===== config.mk =====
export PLATFORM = asap7
export DESIGN_NAME = mips_ctrl_fsm
export DESIGN_NICKNAME = d
export VERILOG_FILES = /design/src/rtl/mips_ctrl_pkg.sv /design/src/rtl/mips_ctrl_fsm_alu_dec.sv /design/src/rtl/mips_ctrl_fsm.sv
export SDC_FILE = /design/constraint.sdc
export NUM_CORES = 1
export LEC_CHECK = 0
export BUFFER_PORTS_ARGS = -buffer_cell BUFx2_ASAP7_75t_R
export CORE_AREA = 1 1 6 6.2
export CORNER = WC
export DETAILED_ROUTE_END_ITERATION = 6
export DIE_AREA = 0 0 7 7.2
export PLACE_DENSITY = 0.68
export SLEW_MARGIN = 40
export SYNTH_ARGS = -nofsm -noshare
export SYNTH_HDL_FRONTEND = slang
export SYNTH_HIERARCHICAL = 1
export SYNTH_MINIMUM_KEEP_SIZE = 0
export SYNTH_SLANG_ARGS = --single-unit

===== constraint.sdc =====
# times in ps, capacitances in fF
create_clock -name clk -period 470 [get_ports clk]
set_clock_uncertainty 20 [all_clocks]
set_input_delay 117.5 -clock clk [delete_from_list [all_inputs] [get_ports clk]]
set_output_delay 117.5 -clock clk [all_outputs]
set_load 2 [all_outputs]

===== src/rtl/mips_ctrl_pkg.sv =====
// rtl/mips_ctrl_pkg.sv - shared state, opcode, funct, ALU and next-PC codes (MIPS_CTRL_BNE_EN adds bne)
package mips_ctrl_pkg;

   typedef enum logic [3:0] {
      IDLE    = 4'd0,
      FETCH   = 4'd1,
      DECODE  = 4'd2,
      MEMADR  = 4'd3,
      MEMRD   = 4'd4,
      MEMWB   = 4'd5,
      MEMWR   = 4'd6,
      RTYPEEX = 4'd7,
      RTYPEWB = 4'd8,
      BEQEX   = 4'd9,
      ADDIEX  = 4'd10,
      ADDIWB  = 4'd11,
      JEX     = 4'd12,
      HALT    = 4'd13
   } state_t;

   localparam logic [5:0] OP_RTYPE = 6'b000000;
   localparam logic [5:0] OP_LW    = 6'b100011;
   localparam logic [5:0] OP_SW    = 6'b101011;
   localparam logic [5:0] OP_BEQ   = 6'b000100;
   localparam logic [5:0] OP_BNE   = 6'b000101;
   localparam logic [5:0] OP_ADDI  = 6'b001000;
   localparam logic [5:0] OP_J     = 6'b000010;

   localparam logic [5:0] FN_ADD = 6'b100000;
   localparam logic [5:0] FN_SUB = 6'b100010;
   localparam logic [5:0] FN_AND = 6'b100100;
   localparam logic [5:0] FN_OR  = 6'b100101;
   localparam logic [5:0] FN_SLT = 6'b101010;

   localparam logic [2:0] ALU_ADD = 3'b010;
   localparam logic [2:0] ALU_SUB = 3'b110;
   localparam logic [2:0] ALU_AND = 3'b000;
   localparam logic [2:0] ALU_OR  = 3'b001;
   localparam logic [2:0] ALU_SLT = 3'b111;

   // Next-PC mux selects, also decoded by the datapath mux
   localparam logic [1:0] PCSRC_ALURESULT = 2'b00;
   localparam logic [1:0] PCSRC_ALUOUT    = 2'b01;
   localparam logic [1:0] PCSRC_IMMX4     = 2'b10;
   localparam logic [1:0] PCSRC_HOLD      = 2'b11;

   localparam logic [1:0] SRCB_REGB     = 2'b00;
   localparam logic [1:0] SRCB_FOUR     = 2'b01;
   localparam logic [1:0] SRCB_IMM      = 2'b10;
   localparam logic [1:0] SRCB_IMM_SHL2 = 2'b11;

   function automatic logic opcode_legal(input logic [5:0] op);
      logic ok;
      ok = (op == OP_LW) || (op == OP_SW) || (op == OP_RTYPE) ||
           (op == OP_BEQ) || (op == OP_ADDI) || (op == OP_J);
`ifdef MIPS_CTRL_BNE_EN
      ok = ok || (op == OP_BNE);
`endif
      return ok;
   endfunction

endpackage


===== src/rtl/mips_ctrl_fsm_alu_dec.sv =====
// rtl/mips_ctrl_fsm_alu_dec.sv - R-type Funct to ALUControl decode
module mips_alu_dec
   import mips_ctrl_pkg::*;
(
   input  logic [5:0] funct,
   output logic [2:0] alu_control
);

   always_comb begin
      alu_control = ALU_ADD;
      case (funct)
         FN_ADD:  alu_control = ALU_ADD;
         FN_SUB:  alu_control = ALU_SUB;
         FN_AND:  alu_control = ALU_AND;
         FN_OR:   alu_control = ALU_OR;
         FN_SLT:  alu_control = ALU_SLT;
         default: alu_control = ALU_ADD;
      endcase
   end

endmodule


===== src/rtl/mips_ctrl_fsm.sv =====
// rtl/mips_ctrl_fsm.sv - multicycle MIPS control FSM (MIPS_CTRL_BNE_EN enables bne)
module mips_ctrl_fsm
   import mips_ctrl_pkg::*;
#(
   parameter bit HALT_ON_ILLEGAL = 1'b0
) (
   input  logic       clk,
   input  logic       rst_n,
   input  logic [5:0] Opcode,
   input  logic [5:0] Funct,
   input  logic       Zero,
   output logic       PCEn,
   output logic [1:0] PCSrc,
   output logic       IRWrite,
   output logic       MemWrite,
   output logic       RegWrite,
   output logic       IorD,
   output logic       RegDst,
   output logic       MemtoReg,
   output logic       ALUSrcA,
   output logic [1:0] ALUSrcB,
   output logic [2:0] ALUControl,
   output logic [3:0] State,
   output logic       Illegal
);

   state_t     state, state_next;
   logic [2:0] rtype_alu;

   mips_alu_dec u_alu_dec (
      .funct       (Funct),
      .alu_control (rtype_alu)
   );

   always_ff @(posedge clk or negedge rst_n) begin
      if (!rst_n) state <= IDLE;
      else        state <= state_next;
   end

   always_comb begin
      state_next = state;
      case (state)
         IDLE:    state_next = FETCH;
         FETCH:   state_next = DECODE;
         DECODE: begin
            case (Opcode)
               OP_LW, OP_SW: state_next = MEMADR;
               OP_RTYPE:     state_next = RTYPEEX;
               OP_BEQ:       state_next = BEQEX;
`ifdef MIPS_CTRL_BNE_EN
               OP_BNE:       state_next = BEQEX;
`endif
               OP_ADDI:      state_next = ADDIEX;
               OP_J:         state_next = JEX;
               default:      state_next = HALT_ON_ILLEGAL ? HALT : FETCH;
            endcase
         end
         MEMADR:  state_next = (Opcode == OP_SW) ? MEMWR : MEMRD;
         MEMRD:   state_next = MEMWB;
         MEMWB:   state_next = FETCH;
         MEMWR:   state_next = FETCH;
         RTYPEEX: state_next = RTYPEWB;
         RTYPEWB: state_next = FETCH;
         ADDIEX:  state_next = ADDIWB;
         ADDIWB:  state_next = FETCH;
         BEQEX:   state_next = FETCH;
         JEX:     state_next = FETCH;
         HALT:    state_next = HALT;
         default: state_next = IDLE;
      endcase
   end

   always_comb begin
      PCEn       = 1'b0;
      PCSrc      = PCSRC_HOLD;
      IRWrite    = 1'b0;
      MemWrite   = 1'b0;
      RegWrite   = 1'b0;
      IorD       = 1'b0;
      RegDst     = 1'b0;
      MemtoReg   = 1'b0;
      ALUSrcA    = 1'b0;
      ALUSrcB    = SRCB_REGB;
      ALUControl = ALU_AND;
      Illegal    = 1'b0;
      case (state)
         IDLE:    ALUControl = ALU_ADD;
         FETCH: begin
            ALUSrcB    = SRCB_FOUR;
            ALUControl = ALU_ADD;
            IRWrite    = 1'b1;
            PCSrc      = PCSRC_ALURESULT;
            PCEn       = 1'b1;
         end
         DECODE: begin
            ALUSrcB    = SRCB_IMM_SHL2;
            ALUControl = ALU_ADD;
            Illegal    = !opcode_legal(Opcode);
         end
         MEMADR, ADDIEX: begin
            ALUSrcA    = 1'b1;
            ALUSrcB    = SRCB_IMM;
            ALUControl = ALU_ADD;
         end
         MEMRD:   IorD = 1'b1;
         MEMWR: begin
            IorD     = 1'b1;
            MemWrite = 1'b1;
         end
         MEMWB: begin
            RegWrite = 1'b1;
            MemtoReg = 1'b1;
         end
         RTYPEEX: begin
            ALUSrcA    = 1'b1;
            ALUControl = rtype_alu;
         end
         RTYPEWB: begin
            RegWrite = 1'b1;
            RegDst   = 1'b1;
         end
         ADDIWB:  RegWrite = 1'b1;
         BEQEX: begin
            ALUSrcA    = 1'b1;
            ALUControl = ALU_SUB;
            PCSrc      = PCSRC_ALUOUT;
`ifdef MIPS_CTRL_BNE_EN
            PCEn       = (Opcode == OP_BNE) ? !Zero : Zero;
`else
            PCEn       = Zero;
`endif
         end
         JEX: begin
            PCSrc = PCSRC_IMMX4;
            PCEn  = 1'b1;
         end
         default: ;
      endcase
   end

   assign State = state;

endmodule


Yosys cells after proc, flatten, opt, wreduce, memory -nomap -nowiden

Cells that the tools add are included.

Register bits: 4
Bits of input ports: 15
Output and inout bits: 20
Word-level logic and storage cells: 55

Equal/unequal tests: 22
Muxes and demuxes: 16
Reductions and logical operators: 16

Operators by type and width:

| cell                                                            | count |
|---|---|
| 6-bit == test, second input constant                            | 6 |
| 4-bit case mux with 8 select lines                              | 1 |
| 4-bit == test, second input constant                            | 6 |
| 4-bit case mux with 5 select lines                              | 1 |
| 4-bit by 3-bit == test with 1-bit output, second input constant | 4 |
| 2-bit case mux with 3 select lines                              | 2 |
| 3-bit case mux with 4 select lines                              | 1 |
| 3-bit case mux with 3 select lines                              | 1 |
| 4-bit by 2-bit == test with 1-bit output, second input constant | 2 |
| 1-bit 2-to-1 mux                                                | 8 |
| 2-bit OR reduction                                              | 4 |
| 7-bit OR reduction                                              | 1 |
| 6-bit by 2-bit == test with 1-bit output, second input constant | 1 |
| 6-bit by 3-bit == test with 1-bit output, second input constant | 1 |
| 6-bit by 4-bit == test with 1-bit output, second input constant | 1 |
| 6-bit logical NOT                                               | 1 |
| 1-bit logical OR                                                | 5 |
| 5-bit OR reduction                                              | 1 |
| 4-bit by 1-bit == test with 1-bit output, second input constant | 1 |
| 4-bit logical NOT                                               | 1 |
| 4-bit OR reduction                                              | 1 |
| 3-bit OR reduction                                              | 1 |
| 2-bit 2-to-1 mux                                                | 1 |
| 1-bit case mux with 2 select lines                              | 1 |
| 1-bit logical NOT                                               | 1 |

Logic depth before layout (Yosys ltp)

Gate-level depths: netlist of the first run.

Word-level depth: 8
Mapped depth: 5
Depth with buffers taken out: 4

By module

The synthesis of the first run kept the hierarchy.

Modules (own cells, without submodules):

| module        | instances | cells each | area each (um^2) | sequential area each (um^2) |
|---|---|---|---|---|
| mips_ctrl_fsm | 1         | 77         | 8.296            | 1.516 |
| mips_alu_dec  | 1         | 12         | 0.977            | 0.000 |

Worst setup path after synthesis of the first run

OpenSTA, ideal clock, no wires.

Path type: input-to-output
From: input port Opcode[3]
To: output port Illegal
Arrival time: 277.4 ps
Path slack: 55.1 ps
Cell stages on the path: 4
Buffers on the path: 0
Path through: XNOR2x1 OR5x1 AND4x2 OA21x2

Word-level cells in the longest chain between the ends: 8

Ends and longest elaborated chain:

| item                          | line                | text |
|---|---|---|
| from (decl)                   | mips_ctrl_fsm.sv:9  | `input logic [5:0] Opcode,` |
| 6-bit == test                 | mips_ctrl_pkg.sv:54 | `ok = (op == OP_LW) \|\| (op == OP_SW) \|\| (op == OP_RTYPE) \|\|` |
| 1-bit logical OR (3 in a row) | mips_ctrl_pkg.sv:54 |  |
| 1-bit logical OR              | mips_ctrl_pkg.sv:55 | `(op == OP_BEQ) \|\| (op == OP_ADDI) \|\| (op == OP_J);` |
| 1-bit logical OR (*)          | mips_ctrl_pkg.sv:55 |  |
| 1-bit logical NOT (*)         | mips_ctrl_fsm.sv:98 | `Illegal = !opcode_legal(Opcode);` |
| 1-bit 2-to-1 mux (*)          | mips_ctrl_fsm.sv:86 | `case (state)` |
| to (decl)                     | mips_ctrl_fsm.sv:24 | `output logic Illegal` |

Every way passes the cells marked *; elsewhere a longest branch is shown, timed or not.

Final worst setup path of the first run

From: input port Opcode[1]
To: output port Illegal

The elaborated chain is that of the path after synthesis.

==> impl_summary.md, run 1 <==
Logic synthesis
Of the total synthesized cell area, the portion taken by full adders, half adders and majority gates is 0. In the synthesized netlist the async set-or-reset flop fraction comes to 1.00. In this run the mean area of a mapped cell was 0.104 um^2. Among all flip-flop cells after synthesis, the most frequent one is DFFASRHQNx1_ASAP7_75t_R.

Of all cell types, the one taking the most synthesized area is DFFASRHQNx1_ASAP7_75t_R. By area the synthesized netlist is led by DFFASRHQNx1_ASAP7_75t_R 16%, AND3x1_ASAP7_75t_R 9.4%, AND2x2_ASAP7_75t_R 7.5%. After synthesis, the largest family of logic cells by area is simple AND/OR/NAND/NOR gates.

The cell area that synthesis handed to floorplanning was 9.27 um^2. Of the total synthesized cell area, the portion taken by XOR and XNOR cells is 0.0535. Synthesis handed over a netlist of 89 instances.

The compound-cell area share of the yosys netlist came to 0.214. The number of warning messages in the yosys log is 33. Of the total synthesized cell area, the portion taken by AND, OR, NAND and NOR gates is 0.406. The share of the yosys chip area belonging to registers is 0.164. The unique cell type count in the Yosys netlist is 28. The post-synthesis sequential element count is 4. The share of synthesized area in the top cell type comes to 0.164.

Pwr
The share of total power dissipated in combinational logic is 0.833. The internal portion of the total power is 77.0 uW. The areal power density over the cells is 8950 nW/um^2. The clock share of power is 0.058.

The net switching power is 56.6 uW. Of the total power, the share spent switching nets is 0.423. The total design power is 134 uW. The static power due to leakage is 0.206 uW.

The share of total power dissipated in sequential elements is 0.109. The peak ir drop on the vdd network is 4.06 mV.

Placed design
Detailed placement ended at an HPWL of 203 um. The port buffer count is 34. The routability congestion estimate is 0.482.

The area of placed instances is 13.5 um^2.

Critical path
The type of destination of the critical path is a primary output. In this run the worst path has a maximum fanout of 4. The worst setup path is launched from a primary input. For flop-to-flop paths, the worst setup slack is 115 ps. The classification of the worst setup path is primary input to primary output. Data arrives at the worst endpoint at 335 ps.

Data on the critical path is required at its endpoint by 333 ps. The startpoint of the most critical register-to-register path is State[1]. Tracing the worst setup path back leads to its startpoint at Opcode[1].

Routing
Detailed routing placed a total of 12 um of wire on M4. The post-route M2 wirelength is 90 um. After detailed routing, the average wire length per cell comes to 1.34 um. Routed signal wires occupy layers up through M5. The remaining antenna violation count is 0. The via total after detailed routing is 1008.

The number of optimization iterations in the first detailed-route pass is 2. The wire length on M3 is 123 um. The total length of routed wires is 239 um. In the routed layout, each cell is associated on average with a via count of 5.63. In the routed design, unresolved DRC markers number 0. After the first detailed-routing iteration, the DRC count stood at 20.

Die
35 I/O pins were placed. The initial utilization of the core area, before any placement, comes to 0.384. In this run the standard cell core region covers 24.1 um^2. Measured along the y axis, the die boundary spans 7.20 um. The count of standard-cell rows is 18.

The chip width is 7 um. The floorplan step defined a die boundary enclosing 50.4 um^2.

Clocking
TritonCTS built the clock tree. The root buffer cell chosen for the clock tree is BUFx2_ASAP7_75t_R. The number of levels in the clock H-tree is 1. For this design, the sink count on the clock tree is 4. The clock-pin slew on the worst setup and hold paths is 14 ps. Buffers inserted to repair hold after CTS numbered 0. The maximum root-to-sink buffer count is 2. Clock latency on the worst-skew pair, taken at its later pin, is 49 ps. The number of clock buffers inserted by TritonCTS is 3.

GRT
The number of global-route vias before repair was 1008. The maximum number of pins on one net before global-route repair is 15. The first global-routing pass estimated 414 um of wire. The final global-route overflow total is 0. The all-layer global routing usage is 0.0618.

Cells and area
The register with the most flip-flops in the layout has 4 of them. The number of antenna diodes in the final layout is 0. In the final design database the tool counted 160 nets. The share of layout cells above drive strength 1 is 0.615.

Measured on the finished design, the core utilization comes to 0.620. Summing all non-filler instances in the final layout gives an area of 15.0 um^2. Compared with the post-synthesis result, the final layout area differs by 61.3%.

STA
At the pin with the least slew margin, the transition time is 92.3 ps. The setup TNS after final layout is -2.81 ps. Setup repair after global routing could not meet its margin everywhere.

Across all setup checks in the final design, the least slack found is -2.25 ps. Hold timing on the final database bottoms out at a slack of 40.7 ps. The total count of hold-check failures in the final report is 0. The clock period minus worst slack is 472 ps. For this run, the top clock speed supported by timing is 2120 MHz. The final-report setup violation count is 2. The final period utilization is 1.00. The worst max-slew margin expressed relative to the limit is 0.711. The number of pins exceeding their max-slew limit in the final report was 0.

Run
The total of max-cap violations is 0.

Min path
The tightest min-delay check is of the primary input to async pin type.

Run status
The run finished, with violations left. The final reports fail on setup timing.
[per-stage QoR]
stage / setup slack [ps] / cells
after floorplan: 55.1 / 92
after detailed placement: -12.1 / 170
after global routing: -12.6 / 179
after global placement: -9.87 / 170
after CTS: -3.07 / 178
final: -2.25 / 179
[critical path, cell delays in order]
cell                delay [ps]
BUFx2_ASAP7_75t_R           25
BUFx3_ASAP7_75t_R           32
AND3x1_ASAP7_75t_R          42
INVx1_ASAP7_75t_R           14
OA22x2_ASAP7_75t_R          39
OA21x2_ASAP7_75t_R          38
BUFx6f_ASAP7_75t_R          27
[worst paths after layout]
check	end	cells after the start
max	Illegal	7
min	State[0]	1
max reg2reg	State[0]	5
min reg2reg	State[0]	4
max in group asynchronous	State[3]	1
min in group clk	State[3]	4
[layout make-up]
type | count | area, um^2
fill | 158 | 9.19
sequential | 4 | 1.52
timing repair buffer | 57 | 4.77
clock buffer | 3 | 0.219
multi-input combinational | 61 | 6.53
inverter | 14 | 0.700
tie | 4 | 0.175
tap | 36 | 1.05
[cells in the mapped netlist, types with 3 or more instances]
| library cell | number |
|---|---|
| AND3x1_ASAP7_75t_R | 10 |
| INVx1_ASAP7_75t_R | 9 |
| AND2x2_ASAP7_75t_R | 8 |
| BUFx2_ASAP7_75t_R | 6 |
| INVx2_ASAP7_75t_R | 5 |
| NOR2x1_ASAP7_75t_R | 5 |
| OA211x2_ASAP7_75t_R | 5 |
| OR3x1_ASAP7_75t_R | 5 |
| AND4x1_ASAP7_75t_R | 4 |
| AO21x1_ASAP7_75t_R | 4 |
| DFFASRHQNx1_ASAP7_75t_R | 4 |
| OA21x2_ASAP7_75t_R | 3 |
[logic make-up (layout without fill, tap and decap cells)]
logic type / after synthesis / count (layout)
simple gates: 40 / 40
buf+inv: 23 / 74
compound gates: 18 / 18
flops: 4 / 4
xor+xnor: 3 / 3
other cells: 1 / 4
[placed cells by master, fill, tap and decap left out, drive strengths merged]
master	count
OA22	1
OR5	3
AND2	8
XNOR2	1
BUF	60
OR3	5
XOR2	2
INV	14
NOR2	5
AO21	4
OA21	3
TIEHI	4
AO32	2
NAND2	1
OA211	5
OR4	1
DFFASRHQN	4
OAI21	2
AO22	1
AND5	1
AND3	10
AND4	6
[power groups by stage]
stage	combinational [uW]	sequential, uW	clock, uW
2_1_floorplan	65.3	14.9	0
4_1_cts	109	14.6	7.92
5_1_grt	116	14.9	8.38
3_3_place_gp	92.4	16.2	0
3_5_place_dp	93.4	16.3	0
6_report	111	14.6	7.78
[repair_timing]
item,CTS,global route
resized for setup,11,7
setup buffers,5,1
pin swaps,6,1
endpoints found under the setup margin,7,9
[layer usage]
layer / up-vias / track usage
M7: - / 0
M6: 0 / 0
M5: 0 / 0.0310
M4: 19 / 0.0123
M3: 54 / 0.134
M2: 520 / 0.122
M1: 415 / -
Note: power is estimated with default switching activity, not from simulation.
==> run 2: changes to the inputs <==
clock period = 550 ps   (was 470 ps; I/O delays follow)
==> impl_summary.md, run 2 (synthesis gave the netlist of run 1 again) <==
Run status
The flow ran to the end, and the final reports show no timing, DRC or antenna violations.

Critical path
Data on the critical path arrives at its endpoint at 374 ps. The longest individual stage delay on the worst path is 131 ps. The startpoint of the most critical register-to-register path is State[2]. The capturing point of the worst reg2reg path is State[1]. STA classifies the critical path startpoint as a flip-flop. At the worst endpoint, the required time is 393 ps. The critical path goes through INVx2 -> AND2x2 -> AO32x1 -> AND2x2 -> BUFx2. The number of cell instances on the worst register-to-register path is 4. Setup slack on the worst reg-to-reg path comes out at 177 ps. Among all stages on the critical path, the largest delay is contributed by DFFASRHQNx1_ASAP7_75t_R. The combined buffer and inverter count along the critical path is 2. The most numerous cell type found on the critical path is AND2x2_ASAP7_75t_R. Along the worst path, the maximum fanout reaches 10. The critical path in this run is classified as flip-flop to primary output.

The critical path runs through a total of 5 cells. Grouping stages by cell kind, the critical path spends the most delay in flip-flops. The type of destination of the critical path is a primary output.

GRT
The number of global-route vias before repair was 866. The maximum number of pins on one net before global-route repair is 12. The first global-routing pass estimated 361 um of wire. The all-layer global routing usage is 0.0543. Global routing finished with a remaining overflow of 0.

Cells and area
The antenna diode instance count is 0. The area growth from synthesis to layout is 36.5%. The count of non-filler cells in the finished layout is 160.

Of the cells placed in the final design, the portion with a size suffix greater than 1 is 0.548. In the layout the commonest cells are 41 x BUFx2_ASAP7_75t_R, 10 x AND3x1_ASAP7_75t_R, 9 x INVx1_ASAP7_75t_R. In the final layout, flip-flops and latches occupy 1.52 um^2.

The layout filler cell count is 155. The final-stage net count is 141. The area taken by multi-input logic gates is 6.24 um^2. The library cell used most frequently in the layout, excluding fill and tap cells, is BUFx2_ASAP7_75t_R.

The register with the most flip-flops in the layout has 4 of them.

Routing
Summed over all layers, the routed wires come to 218 um. The number of optimization iterations in the first detailed-route pass is 3. After detailed routing, the M4 layer carries 19 um of wire. The wire length on M3 is 103 um. Dividing the detail-routed via count by the number of cells gives 5.75.

The detailed router's first-iteration violation count is 52. In this run the remaining antenna-violating nets after routing total 0. The residual DRC count is 0. For this block, wires on M2 add up to 81 um. The routed length per placed instance is 1.36 um. The via total after detailed routing is 920.

STA
The slew at the pin closest to its max-slew limit is 124 ps. Setup repair after global routing left no endpoint under its margin. For this run, the top clock speed supported by timing is 1880 MHz. The total count of hold-check failures in the final report is 0. The worst pin sits at a relative slew slack of 0.614.

Adding up every negative setup slack in the final design gives 0 ps. The number of pins exceeding their max-slew limit in the final report is 0. The clock period minus worst slack is 532 ps. The final-report setup violation count is 0. The final period utilization is 0.967.

Clocking
The number of sinks driven by the clock tree is 4. The count of hold-fix buffers inserted at cts is 0. Post-CTS repair changed the size of 0 cells.

In this run the deepest clock path goes through 2 buffers. The number of levels in the clock H-tree is 1. Clock tree synthesis selected as its root buffer the cell BUFx2_ASAP7_75t_R. The TritonCTS clock tree is done. Clock-pin slew was measured on the worst setup and hold paths at 14 ps. The later-pin clock latency in the skew report is 49 ps.

In this run, CTS created clock tree buffers numbering 3. The setup fix buffers added after clock tree synthesis is 0.

Placed design
Detailed placement finished with a half-perimeter wire length of 185 um. The port buffer count is 34. After detailed placement, the design holds a cell count of 157. The congestion estimate from routability-driven global placement came to 0.479.

Pwr
The areal power density over the cells is 7300 nW/um^2. The peak ir drop on the vdd network is 2.50 mV. Of the total power, the clock network draws 0.072. The part of the power in registers is 0.162. Summed over all nets, the switching power comes to 42.7 uW. The combinational cell fraction of total power is 0.766.

The analysis attributes to cell leakage a power of 0.151 uW. The internal portion of total power is 49.5 uW. Of the total power, the share spent switching nets is 0.462.

Die
The total die area is 50.4 um^2. The area of the core is 24.1 um^2. In this run the horizontal extent of the chip is 7 um. The starting density of the core is 0.384. 35 I/O pins were placed. The height of the chip is 7.20 um. The floorplan has 18 rows.

Run
Across the run, the number of max-cap violations was 0.

Min path
The class of the tightest hold or removal check is primary input to async pin.
run 2: final cells by class:
| class | instances | area share |
|---|---|---|
| Multi-Input combinational cell | 61 | 0.493 |
| Timing Repair Buffer | 38 | 0.219 |
| Sequential cell | 4 | 0.120 |
| Tap cell | 36 | 0.0829 |
| Inverter | 14 | 0.0541 |
| Clock buffer | 3 | 0.0173 |
| Tie cell | 4 | 0.0138 |
run 2: through the flow:
| step | area, um^2 | total power, uW | worst slack, ps | hold WS, ps | util |
|---|---|---|---|---|---|
| 2_1_floorplan | 9.40 | 68.6 | 95.1 | 89.3 | - |
| 3_3_place_gp | 12.4 | 85.9 | 19.7 | 113 | 0.515 |
| 3_5_place_dp | 12.4 | 86.1 | 17.3 | 113 | 0.515 |
| 4_1_cts | 12.7 | 92.9 | 16.8 | 59.8 | 0.524 |
| 5_1_grt | 12.7 | 96.6 | 0.917 | 58.4 | 0.524 |
| 6_report | 12.7 | 92.3 | 18.0 | 60.2 | 0.524 |
run 2: metal layers:
metal	track usage	part of all wire
M7	0	0
M6	0	0
M5	0.0319	0.064
M4	0.0156	0.087
M3	0.0970	0.47
M2	0.123	0.37
run 2: how the worst max path moves through the flow:
stage	end	slack, ps	start
detailed placement	Illegal	17	Opcode[1]
global placement	Illegal	20	Opcode[1]
CTS	Illegal	17	Opcode[1]
global route	ALUControl[2]	0.9	State[3]
floorplan	Illegal	95	Opcode[3]
finish	ALUControl[2]	18	State[3]
run 2: power by group through the flow:
stage          registers, uW  clock network (uW)  logic [uW]
3_5_place_dp            15.0                   0        71.1
2_1_floorplan           12.8                   0        55.8
4_1_cts                 14.9                6.78        71.2
5_1_grt                 15.2                7.15        74.2
6_report                15.0                6.68        70.7
3_3_place_gp            14.9                   0        71.0
==> run 3: changes to the inputs <==
SKIP_CTS_REPAIR_TIMING = 1   (was default)
clock period = 573 ps   (was 550 ps; I/O delays follow)
==> impl_summary.md, run 3 (synthesis gave the netlist of run 1 again) <==
Run status
The run finished with clean final reports.

Routing
Across all layers, the routed design uses 927 vias. The residual DRC count is 0. The count of nets left with antenna violations once routing finished came out at 0. For this block, the initial DRC count from the detailed router was 19. After detailed routing, the total wire length is 224 um.

The pre-antenna-repair detailed-routing pass consisted of 2 iterations. The routed length per placed instance is 1.40 um. In the routed layout, each cell is associated on average with a via count of 5.79.

Cells and area
In the final layout, the share of cells above drive strength 1 is 0.548. The final standard cell area without fillers is 12.7 um^2. The flip-flop count of the largest register after layout is 4.

From synthesis to final layout, the design area changed by 36.5%. Once layout is complete, the cells apart from fillers number 160. In the layout the commonest cells are 41 x BUFx2_ASAP7_75t_R, 10 x AND3x1_ASAP7_75t_R, 9 x INVx1_ASAP7_75t_R. The antenna diode instance count is 0. The final-stage net count is 141. The library cell used most frequently in the layout, excluding fill and tap cells, is BUFx2_ASAP7_75t_R. The layout filler cell count is 165.

Summing all multi-input logic gate instances after layout gives 6.24 um^2. Registers take 1.52 um^2.

Clocking
Clock tree synthesis selected as its root buffer the cell BUFx2_ASAP7_75t_R. After clock tree synthesis, the clock-pin slew on the worst setup and hold paths is 15 ps. The number of clock buffers inserted by TritonCTS is 3. The later-pin clock latency in the skew report is 50 ps. The clock drives 4 sinks. CTS built an H-tree with a depth of 1. TritonCTS built the clock tree.

The maximum root-to-sink buffer count is 2.

Critical path
The classification of the worst setup path is primary input to primary output. The startpoint of the most critical register-to-register path is State[2]. The slack of the worst reg-to-reg path is 200 ps. In this run the worst path has a maximum fanout of 5.

For the worst flop-to-flop path, the logic depth is 4. STA classifies the critical path startpoint as a primary input. Data arrives at the worst endpoint at 383 ps. Data on the critical path is required at its endpoint by 410 ps. The type of destination of the critical path is a primary output.

The endpoint identified for the worst register-to-register timing path is State[1].

STA
After routing, the total negative slack on setup checks comes to 0 ps. In this run the tightest slew margin relative to its limit is 0.601. The slew at the pin closest to its max-slew limit is 128 ps. The final-report setup violation count is 0. Setup repair after global routing left no endpoint under its margin. After layout, the worst setup slack is 27.1 ps.

The clock period minus worst slack is 546 ps. The top achievable clock speed is 1830 MHz. Dividing the final minimum period by the clock period gives 0.953. The number of pins exceeding their max-slew limit in the final report is 0. The total count of hold-check failures in the final report came to 0.

Run
Max-cap violations in this run came to 0.

Placed design
In this run the tool buffered the top-level ports with 34 buffer cells. Summing all placed instances gives a cell area of 12.4 um^2. Counting tap cells, the placed design contains a total of 157 instances. The routability congestion estimate is 0.485.

The detailed-placement wirelength estimate is 189 um. The worst slack at placement is 26.8 ps.

Die
The starting density of the core is 0.384. The height of the chip is 7.20 um. The chip width is 7 um.

35 I/O pins were placed. After floorplanning, the core was sized to cover 24.1 um^2. The die covers 50.4 um^2. The count of standard-cell rows is 18.

GRT
The global routing M2 resource utilization is 0.120. The number of global-route vias before repair is 910. The M4 usage in global routing is 0.0197. For this run, the total global-route usage over all layers was measured as 0.0575. The first global-routing pass estimated 383 um of wire. The global routing stage identified its most utilized layer as M2. The maximum number of pins on one net before global-route repair is 12. The final global-route overflow total is 0. For this run, global-route usage on M3 was measured as 0.114.

Pwr
Dividing total power by cell area gives a power density of 7030 nW/um^2. The total design power is 89.0 uW. Across the VDD grid, the largest voltage drop is 2.41 mV.

In this run the static leakage power is 0.151 uW.

Min path
The min-delay analysis places its worst path in the category primary input to async pin.
run 3: cell counts in the layout (fill, tap and decap cells not counted):
No cell type changed its count.
run 3: worst max-delay path, cell delays in order:
cell                 delay (ps)
BUFx2_ASAP7_75t_R            35
XNOR2x1_ASAP7_75t_R          34
OR5x1_ASAP7_75t_R            78
AND4x2_ASAP7_75t_R           34
OA21x2_ASAP7_75t_R           24
BUFx2_ASAP7_75t_R            33
run 3: where the power goes:
part	switching, uW	internal (uW)
combinational	33.6	34.1
clock	2.40	4.09
sequential	5.30	9.39
total	41.3	47.5
run 3: cell type report:
cell class	count	share of cell area
Tap cell	36	0.0829
Multi-Input combinational cell	61	0.493
Clock buffer	3	0.0173
Inverter	14	0.0541
Sequential cell	4	0.120
Tie cell	4	0.0138
Timing Repair Buffer	38	0.219
run 3: metal layers:
layer | up-vias | wire length [um]
M1 | 377 | -
M2 | 462 | 75
M3 | 67 | 112
M4 | 21 | 22
M5 | 0 | 13
M6 | 0 | 0
M7 | - | 0
run 3: worst max-delay path by stage:
stage | startpoint | endpoint | slack, ps | cells past startpoint
3_5_place_dp | Opcode[1] | Illegal | 27 | 6
4_1_cts | Opcode[1] | Illegal | 26 | 6
6_report | Opcode[1] | Illegal | 27 | 6
3_3_place_gp | Opcode[1] | Illegal | 31 | 6
5_1_grt | State[2] | RegWrite | 21 | 5
2_1_floorplan | Opcode[3] | Illegal | 107 | 4
run 3: metrics by stage:
stage          utilization  hold WS (ps)
2_1_floorplan            -          95.0
5_1_grt              0.524          63.3
3_5_place_dp         0.515           119
4_1_cts              0.524          65.0
3_3_place_gp         0.515           119
6_report             0.524          65.5
